===== src/rtl/id_ctrl_pipe.sv =====
// ID-stage control decode into the ID/EX latch, with load-use stall and branch-flush bubbles.
// Latency: 1 cycle decode to ID/EX; pc_write/if_id_write are combinational stall controls.
// Backpressure: a load-use stall freezes PC and IF/ID for one cycle. CTRL_HAZARD_CNT_EN adds hazard counters.
module id_ctrl_pipe #(
   parameter int REG_ADDR_W   = 5,
   parameter int FLUSH_CYCLES = 1,
   parameter int CNT_W        = 16
) (
   input  logic                  clk,
   input  logic                  reset,
   input  logic [5:0]            opcode,
   input  logic [REG_ADDR_W-1:0] if_id_rs,
   input  logic [REG_ADDR_W-1:0] if_id_rt,
   input  logic                  id_valid,
   input  logic                  branch_taken,
   output logic [3:0]            ex_control,
   output logic [2:0]            m_control,
   output logic [1:0]            wb_control,
   output logic [REG_ADDR_W-1:0] id_ex_rt,
   output logic                  id_ex_valid,
   output logic                  illegal_op,
   output logic                  pc_write,
   output logic                  if_id_write
`ifdef CTRL_HAZARD_CNT_EN
   ,
   output logic [CNT_W-1:0]      stall_cnt,
   output logic [CNT_W-1:0]      flush_cnt
`endif
);

   typedef struct packed {
      logic [3:0] ex;
      logic [2:0] m;
      logic [1:0] wb;
   } ctrl_t;

   localparam logic [5:0] OP_RTYPE = 6'b000000;
   localparam logic [5:0] OP_LW    = 6'b100011;
   localparam logic [5:0] OP_SW    = 6'b101011;
   localparam logic [5:0] OP_BEQ   = 6'b000100;
   localparam logic [5:0] OP_ADDI  = 6'b001000;

   localparam logic [2:0] FLUSH_LOAD = 3'(FLUSH_CYCLES - 1);

   ctrl_t      dec_ctrl;
   logic       dec_illegal;
   logic       rt_is_source;
   logic       load_use;
   logic       flush;
   logic       stall;
   logic [2:0] flush_left;

   always_comb begin
      dec_ctrl    = '0;
      dec_illegal = 1'b0;
      unique case (opcode)
         OP_LW:    dec_ctrl = '{ex: 4'b0100, m: 3'b100, wb: 2'b10};
         OP_SW:    dec_ctrl = '{ex: 4'b0100, m: 3'b010, wb: 2'b00};
         OP_BEQ:   dec_ctrl = '{ex: 4'b0001, m: 3'b001, wb: 2'b00};
         OP_RTYPE: dec_ctrl = '{ex: 4'b1010, m: 3'b000, wb: 2'b11};
         OP_ADDI:  dec_ctrl = '{ex: 4'b0100, m: 3'b000, wb: 2'b11};
         default:  dec_illegal = 1'b1;
      endcase
   end

   assign rt_is_source = (opcode == OP_RTYPE) | (opcode == OP_SW) | (opcode == OP_BEQ);

   // m_control[2] is MemRead of the instruction now in ID/EX, i.e. a load in flight.
   assign load_use = id_valid & id_ex_valid & m_control[2] & (id_ex_rt != '0) &
                     ((id_ex_rt == if_id_rs) | ((id_ex_rt == if_id_rt) & rt_is_source));

   assign flush       = branch_taken | (flush_left != 3'd0);
   assign stall       = load_use & ~flush;
   assign pc_write    = ~stall;
   assign if_id_write = ~stall;

   always_ff @(posedge clk) begin
      if (reset) begin
         flush_left <= 3'd0;
      end else if (branch_taken) begin
         flush_left <= FLUSH_LOAD;
      end else if (flush_left != 3'd0) begin
         flush_left <= flush_left - 3'd1;
      end
   end

   always_ff @(posedge clk) begin
      if (reset || flush || load_use) begin
         ex_control  <= '0;
         m_control   <= '0;
         wb_control  <= '0;
         id_ex_rt    <= '0;
         id_ex_valid <= 1'b0;
         illegal_op  <= 1'b0;
      end else begin
         ex_control  <= id_valid ? dec_ctrl.ex : 4'b0000;
         m_control   <= id_valid ? dec_ctrl.m  : 3'b000;
         wb_control  <= id_valid ? dec_ctrl.wb : 2'b00;
         id_ex_rt    <= if_id_rt;
         id_ex_valid <= id_valid;
         illegal_op  <= dec_illegal & id_valid;
      end
   end

`ifdef CTRL_HAZARD_CNT_EN
   always_ff @(posedge clk) begin
      if (reset) begin
         stall_cnt <= '0;
         flush_cnt <= '0;
      end else begin
         if (stall && (stall_cnt != '1)) stall_cnt <= stall_cnt + 1'b1;
         if (flush && (flush_cnt != '1)) flush_cnt <= flush_cnt + 1'b1;
      end
   end
`endif

endmodule


===== config.mk =====
export PLATFORM = ihp-sg13g2
export DESIGN_NAME = id_ctrl_pipe
export DESIGN_NICKNAME = d
export VERILOG_FILES = /design/src/rtl/id_ctrl_pipe.sv
export SDC_FILE = /design/constraint.sdc
export NUM_CORES = 1
export LEC_CHECK = 0
export ABC_AREA = 1
export BUFFER_PORTS_ARGS = -buffer_cell sg13g2_buf_2
export CAP_MARGIN = 0
export CORE_AREA = 18 18 81 84
export CTS_CLUSTER_SIZE = 7
export DETAILED_ROUTE_END_ITERATION = 6
export DIE_AREA = 0 0 99 102
export GPL_TIMING_DRIVEN = 0
export PLACE_DENSITY = 0.66
export SYNTH_ARGS = -nofsm -noshare
export SYNTH_HDL_FRONTEND = slang
export SYNTH_SLANG_ARGS = --single-unit

===== constraint.sdc =====
create_clock -name clk -period 1.2 [get_ports clk]
set_input_delay 0.12 -clock clk [delete_from_list [all_inputs] [get_ports clk]]
set_output_delay 0.12 -clock clk [all_outputs]
set_load 0.05 [all_outputs]

After elaboration in Yosys (flattened, before gate mapping)
Index checks and enable logic that the tools add are counted.

storage, ports and cells
  input bits = 20
  register bits after elaboration = 19
  word-level logic and storage cells = 38
  output and inout port bits = 18

cells by class
  mux-type cells = 2
  reductions and logical operators = 8
  equality and inequality tests = 6
  add/subtract/negate cells = 1
  bitwise operators = 14

operators with widths
  operator                                          count
  case mux 9 bit (5 select lines)                   1
  == test 6 bit, second input constant              2
  == test 5 bit                                     2
  AND 1 bit                                         7
  == test 6 x 3 -> 1 bit, second input constant     1
  == test 6 x 4 -> 1 bit, second input constant     1
  logical NOT 6 bit                                 1
  nonzero test 5 bit                                1
  OR reduction 5 bit                                1
  bitwise OR 1 bit                                  4
  OR reduction 2 bit                                2
  NOT 1 bit                                         3
  nonzero test 3 bit                                1
  subtractor 3 x 1 -> 3 bit, second input constant  1
  logical OR 1 bit                                  2
  2-to-1 mux 1 bit                                  1

Longest topological paths before layout
Gate-level depths: netlist (run 1).

  depth after elaboration = 8
  mapped depth = 9
  gate-level depth less buffers = 9

Worst setup path after synthesis (run 1)
Ideal clock, no wire load.

  kind = reg-to-output
  start point = reg id_ex_rt[3]
  end point = out pc_write
  required time = 1.080 ns
  buffers on the path = 1
  setup slack = -0.270 ns
  stages on the path, launching flop included = 8
  arrival time = 1.350 ns
  cells stage by stage = dfrbpq_1 > xnor2_1 > nand3_1 > nor2b_1 > nand2_1 > nand2_1 > nand3_1 > buf_1

on the way
  longest elaborated chain between the ends = 6
  elaborated cells on any way between the ends = 9
  classes of those cells = eq/ne (2); bitwise (6); reduce/logical (1)

ends and longest elaborated chain
  element                 line  RTL
  from (decl)             19    output logic [REG_ADDR_W-1:0] id_ex_rt,
  from (signal assigned)  99    id_ex_rt <= if_id_rt;
  == test 5 bit           70    ((id_ex_rt == if_id_rs) | ((id_ex_rt == if_id_rt) & rt_is_source));
  AND 1 bit               70
  bitwise OR 1 bit        70
  AND 1 bit *             69    assign load_use = id_valid & id_ex_valid & m_control[2] & (id_ex_rt != '0) &
  AND 1 bit *             73    assign stall = load_use & ~flush;
  NOT 1 bit *             -
  to (decl)               22    output logic pc_write,

Every way passes the cells marked *; elsewhere a longest branch is shown, timed or not.

Worst setup path in the final report (run 1)
  start point = reg id_ex_rt[0]
  end point = out if_id_write

on the way
  longest elaborated chain between the ends = 6
  elaborated cells on any way between the ends = 9
  classes of those cells = eq/ne (2); bitwise (6); reduce/logical (1)

ends and longest elaborated chain
  element           line  RTL
  == test 5 bit     70
  AND 1 bit         70
  bitwise OR 1 bit  70
  AND 1 bit *       69
  AND 1 bit *       73
  NOT 1 bit *       75    assign if_id_write = ~stall;
  to (decl)         23    output logic if_id_write

Marks and branches as above.

==> metrics.md, run 1 <==
| Metric | Value |
|---|---|
| Status | finished with violations |
| Violated checks | setup timing |
| CP Cell Sequence | buf_2 -> inv_2 -> o21ai_1 -> nor2_1 -> nand3_1 -> nand2_2 -> nand3_1 -> buf_2 -> buf_8 |
| Max-fanout violation count | 0 |
| Max-slew violations | 0 |
| Drt pass-1 iters | 4 |
| Final #Nets | 192 |
| Design Area, Final | 2226 um^2 |
| Chip Height | 102 um |
| Area grow syn2layout | 39.91% |
| Total track usage | 0.04735 |
| Slowest cell on crit path | dfrbpq_2 |
| H-tree level count | 2 |
| CP startpoint kind | flop |
| Clock Latency Late Sink | 0.19 ns |
| Initial DRC count | 31 |
| Post-DRT Antenna Nets | 0 |
| WL Metal2 | 1882 um |
| Post-DP Area | 2059 um^2 |
| RePlAce Congestion | 0.5143 |
| Fin. Hold Viols | 0 |
| Largest net degree at the start of global routing | 7 |
| CP Data Arrival Time | 1.11 ns |
| ANT cells | 0 |
| Worst Path Max Fanout | 4 |
| Pwr dens | 496.0 nW/um^2 |
| # fillers | 235 |
| Vias in the first global route | 818 |
| Routed wl Metal3 | 1241 um |
| CP required | 1.08 ns |
| Inserted Clock Buffers | 5 |
| Post-Syn Area | 1591 um^2 |
| Post-layout util | 0.5552 |
| Tcrit/Tclk final | 1.028 |
| Crit-path max cell delay | 0.20 ns |
| Commonest non-fill, non-tap cell in the layout | buf_2 |
| Total gr overflow | 0 |
| Routed vias | 785 |
| Crit. path cell count | 9 |
| Sequential area share after synthesis | 0.5234 |
| Die Span X | 99 um |
| Worst IR Drop VDD | 4.436 mV |
| Critical path endpoint category | output pin |
| CP top delay family | simple AND/OR/NAND/NOR gates |
| TritonCTS clock tree | built |
| Clk slew on worst S/H paths | 0.06 ns |
| Metal4 wire length | 52 um |
| DR WL/cell | 18.36 um |
| Number of synthesis warnings | 1 |
| Slew @ Worst Pin | 0.2364 ns |
| Slew HR | 0.9057 |
| Global-route wire length before repair | 4953 um |
| Drt drc | 0 |
| Buffers & Inverters on Critical Path | 4 |
| RSZ-0062 raised after global routing | true |
| #FFs+latches synth | 17 |
| Tmin final | 1.234 ns |
| Hold Path Class | in2reg |
| Library cells used by synthesis | 20 |
| CTS Buffer Depth | 2 |
| Hold path depth | 2 |
| Reg2reg path depth | 9 |
| Maxcap violations | 0 |
| Share of layout cells above drive strength 1 | 0.3468 |
| Boundary Pins | 38 |
| Tap cell count | 0 |
| Port-buffer cells | 37 |
| Initial core utilization | 0.3968 |
| Sink Count | 17 |
| Final hold slack | 0.08686 ns |
| Vias per cell | 4.538 |
| F_max | 810.2 MHz |
| Initial antenna violation count | 0 |
| Most frequent cells in the layout | buf_2 (43), tiehi (17), inv_1 (15) |
| Final setup fails | 2 |
| Leakage dissipation | 0.1209 uW |
| Setup tns final | -0.06417 ns |
| Skew final | 0.004661 ns |
| FP Rows | 17 |
| Average cell area after synthesis | 15.30 um^2 |
| Routed wire length | 3176 um |
| Final worst slack | -0.03420 ns |
| Worst Setup Path Type | reg2out |
| Post-synthesis cell count | 104 |
| Root Buffer | buf_2 |
| DP HPWL | 2546 um |
| Die area | 10100 um^2 |
| Placeable Area | 4010 um^2 |
==> metrics by stage <==
stage          power, uW  setup WS, ns  cells
5_1_grt             1150       -0.1579    173
3_3_place_gp       889.3       0.04581    157
6_report            1104      -0.03420    173
3_5_place_dp       891.5       0.02724    157
4_1_cts             1110      -0.01359    168
2_1_floorplan      850.8       -0.1184    120
==> flip-flops by register name (all words and copies together) (netlist names) <==
| register | cells |
|---|---|
| illegal_op | 1 |
| ex_control | 3 |
| id_ex_rt | 5 |
| wb_control | 2 |
| flush_left | 3 |
| m_control | 2 |
| id_ex_valid | 1 |
==> final cells by class <==
| class | count | area, um^2 | share of cell area |
|---|---|---|---|
| Tie cell | 17 | 123.4 | 0.05542 |
| Multi-Input combinational cell | 69 | 655.0 | 0.2942 |
| Clock inverter | 3 | 16.33 | 0.007335 |
| Clock buffer | 5 | 45.36 | 0.02037 |
| Buffer | 3 | 29.03 | 0.01304 |
| Inverter | 14 | 79.83 | 0.03586 |
| Timing Repair Buffer | 45 | 435.5 | 0.1956 |
| Sequential cell | 17 | 841.9 | 0.3782 |
==> kinds of logic (layout without fill, tap and decap cells) <==
| family | Yosys count | count (layout) | synth area share |
|---|---|---|---|
| AO/OA/AOI/OAI | 5 | 5 | 0.03193 |
| XOR/XNOR | 8 | 8 | 0.07298 |
| buffers and inverters | 17 | 70 | 0.06271 |
| flip-flops | 17 | 17 | 0.5234 |
| other | 1 | 17 | 0.004561 |
| AND/OR/NAND/NOR | 56 | 56 | 0.3044 |
==> cell usage after synthesis <==
cell | number | area [um^2]
nand4_1 | 2 | 21.77
tiehi | 1 | 7.258
nor2b_1 | 14 | 127.0
a21oi_2 | 1 | 14.52
and2_1 | 1 | 9.072
inv_1 | 13 | 70.76
or2_1 | 1 | 9.072
o21ai_1 | 2 | 18.14
inv_2 | 1 | 7.258
nor3_1 | 4 | 36.29
xnor2_1 | 4 | 58.06
nor2_2 | 3 | 32.66
nor2_1 | 12 | 87.09
a21oi_1 | 2 | 18.14
nand2_1 | 10 | 72.58
buf_1 | 3 | 21.77
nor3_2 | 1 | 16.33
nand3_1 | 8 | 72.58
xor2_1 | 4 | 58.06
dfrbpq_1 | 17 | 832.8
==> worst paths after layout <==
kind | startpoint | slack, ns | endpoint
max | id_ex_rt[0] | -0.03 | if_id_write
max reg2reg | id_ex_rt[0] | 0.16 | illegal_op
min reg2reg | flush_left[0] | 0.28 | flush_left[0]
min | if_id_rt[1] | 0.09 | id_ex_rt[1]
==> power by group <==
group	switching [uW]	internal (uW)	total [uW]
Clock	130	90.1	220
Combinational	57.5	47.3	105
Sequential	4.47	775	779
Total	192	912	1100
==> what timing repair did <==
| action | CTS | global route |
|---|---|---|
| endpoints found under the hold margin | 0 | 0 |
| endpoints found under the setup margin | 2 | 4 |
| pin swaps | 1 | 4 |
| hold buffers | 0 | 0 |
| gates resized for setup | 2 | 6 |
| setup buffers | 3 | 5 |
==> per-layer routing <==
metal,share of wire,GRT usage
Metal3,0.39,0.07023
Metal2,0.59,0.1246
Metal4,0.016,0
Metal5,0,0
Power figures use the tool's default switching activity.
==> run 2: changes to the inputs <==
REMOVE_ABC_BUFFERS = 1   (was unset)
SLEW_MARGIN = 20   (was unset)
==> metrics.md, run 2 (synthesis gave the netlist of run 1 again) <==
| Metric | Value |
|---|---|
| Post-DP Area | 2021 um^2 (was 2059 um^2) |
| Die Span X | 99 um (unchanged) |
| Boundary Pins | 38 (unchanged) |
| Hold Path Class | in2reg (unchanged) |
| Die area | 10100 um^2 (unchanged) |
| Root Buffer | buf_2 (unchanged) |
| Worst Path Max Fanout | 4 (unchanged) |
| Vias per cell | 4.364 (was 4.538) |
| Worst IR Drop VDD | 3.061 mV (was 4.436 mV) |
| Critical path endpoint category | output pin (unchanged) |
| Clock Latency Late Sink | 0.19 ns (about the same) |
| Routed wire length | 3085 um (was 3176 um) |
| Crit-path max cell delay | 0.21 ns (was 0.20 ns) |
| Leakage dissipation | 0.1205 uW (was 0.1209 uW) |
| Total gr overflow | 0 (unchanged) |
| CP dominant cell by count | nand3_1 |
| RSZ-0062 raised after global routing | true (unchanged) |
| Slew HR | 0.9037 (was 0.9057) |
| Global-route wire length before repair | 4795 um (was 4953 um) |
| Total track usage | 0.04485 (was 0.04735) |
| Fin. Hold Viols | 0 (unchanged) |
| DP HPWL | 2490 um (was 2546 um) |
| Hold Buf Count CTS | 0 (unchanged) |
| Tmin final | 1.191 ns (was 1.234 ns) |
| CP Data Arrival Time | 1.07 ns (was 1.11 ns) |
| CP required | 1.08 ns (about the same) |
| Largest net degree at the start of global routing | 7 (unchanged) |
| Share of layout cells above drive strength 1 | 0.3295 (was 0.3468) |
| Metal4 wire length | 18 um (was 52 um) |
| Slew @ Worst Pin | 0.2415 ns (was 0.2364 ns) |
| H-tree level count | 2 (unchanged) |
| Tap cell count | 0 (unchanged) |
| Overall Power | 1107 uW (was 1104 uW) |
| Vias in the first global route | 776 (was 818) |
| Regs by FF count | id_ex_rt (5), ex_control (3), flush_left (3) (unchanged) |
| Clk slew on worst S/H paths | 0.06 ns (about the same) |
| Chip Height | 102 um (unchanged) |
| CTS Buffer Depth | 2 (unchanged) |
| Metal4 Use GR | 0 (unchanged) |
| F_max | 839.9 MHz (was 810.2 MHz) |
| Post-DRT Antenna Nets | 0 (unchanged) |
| Maxcap violations | 0 (unchanged) |
| Max reg flops | 5 (unchanged) |
| Skew final | 0.007702 ns (was 0.004661 ns) |
| Initial DRC count | 41 (was 31) |
| Largest register by flop count | id_ex_rt (unchanged) |
| Inserted Clock Buffers | 5 (unchanged) |
| CP top delay family | simple AND/OR/NAND/NOR gates (unchanged) |
| ANT cells | 0 (unchanged) |
| Routed vias | 755 (was 785) |
| Final setup fails | 0 (was 2) |
| Initial core utilization | 0.3968 (unchanged) |
| Status | finished clean (was finished with violations) |
| Max-slew violations | 0 (unchanged) |
| GRT Max-Usage Layer | Metal2 (unchanged) |
| CP Cell Sequence | buf_1 -> xor2_1 -> nor2_1 -> nand3_1 -> nand2_2 -> nand3_1 -> buf_4 -> buf_8 (was buf_2 -> inv_2 -> o21ai_1 -> nor2_1 -> nand3_1 -> nand2_2 -> nand3_1 -> buf_2 -> buf_8) |
| Commonest non-fill, non-tap cell in the layout | buf_2 (unchanged) |
| Final #Nets | 192 (unchanged) |
| FP Rows | 17 (unchanged) |
| Metal3 Resource Use GR | 0.06652 (was 0.07023) |
| Pwr dens | 499.0 nW/um^2 (was 496.0 nW/um^2) |
| Metal2 global-route usage | 0.1180 (was 0.1246) |
| Slowest cell on crit path | dfrbpq_2 (unchanged) |
| WL Metal2 | 1869 um (was 1882 um) |
| Sink Count | 17 (unchanged) |
| Routed wl Metal3 | 1197 um (was 1241 um) |
| RePlAce Congestion | 0.4767 (was 0.5143) |
| Design Area, Final | 2219 um^2 (was 2226 um^2) |
| Tcrit/Tclk final | 0.9921 (was 1.028) |
| DR WL/cell | 17.83 um (was 18.36 um) |
| Placeable Area | 4010 um^2 (unchanged) |
| Buffers & Inverters on Critical Path | 3 (was 4) |
| Final hold slack | 0.08807 ns (was 0.08686 ns) |
| Most frequent cells in the layout | buf_2 (40), tiehi (17), inv_1 (16) (was buf_2 (43), tiehi (17), inv_1 (15)) |
| Area grow syn2layout | 39.45% (was 39.91%) |
| Port-buffer cells | 37 (unchanged) |
| Initial antenna violation count | 0 (unchanged) |
| Drt pass-1 iters | 4 (unchanged) |
| TritonCTS clock tree | built (unchanged) |
| CP startpoint kind | flop (unchanged) |
| Drt drc | 0 (unchanged) |
| Max-fanout violation count | 0 (unchanged) |
| Worst Setup Path Type | reg2out (unchanged) |
## run 2: what timing repair did
action,in CTS,in global routing
pin swaps,0,3
setup endpoints to repair,2,7
hold endpoints to repair,0,0
setup buffers,1,10
gates resized for setup,7,5
## run 2: cell type report
class / instances / area, um^2
Timing Repair Buffer: 48 / 451.8
Sequential cell: 17 / 841.9
Multi-Input combinational cell: 69 / 662.3
Inverter: 14 / 78.02
Tie cell: 17 / 123.4
Clock buffer: 5 / 45.36
Fill cell: 237 / 1791
Clock inverter: 3 / 16.33
## run 2: per-stage QoR
| stage | worst slack [ns] | std cells | setup TNS, ns | util |
|---|---|---|---|---|
| finish | 0.009443 | 173 | 0 | 0.5534 |
| global route | -0.09292 | 173 | -0.1853 | 0.5534 |
| CTS | 0.004051 | 163 | 0 | 0.5317 |
| detailed placement | 0.03445 | 154 | 0 | 0.5041 |
| global placement | 0.07537 | 154 | 0 | 0.5041 |
| floorplan | -0.2856 | 117 | -0.5713 | - |
## run 2: worst paths after layout
kind / from / end / slack [ns] / depth (start not counted)
max: id_ex_rt[1] / if_id_write / 0.009 / 8
min reg2reg: flush_left[0] / flush_left[0] / 0.28 / 1
max reg2reg: id_ex_rt[1] / m_control[1] / 0.13 / 8
min: if_id_rt[0] / id_ex_rt[0] / 0.09 / 2
## run 2: power by group
part	internal, uW	switching (uW)	total (uW)
logic	48.9	58.1	107
clock network	90.3	131	221
registers	774	4.99	779
total	914	194	1110
## run 2: per-layer routing
metal | vias to the layer above | share of wire
Metal5 | - | 0
Metal4 | 0 | 0.0058
Metal3 | 5 | 0.39
Metal2 | 299 | 0.61
Metal1 | 451 | -
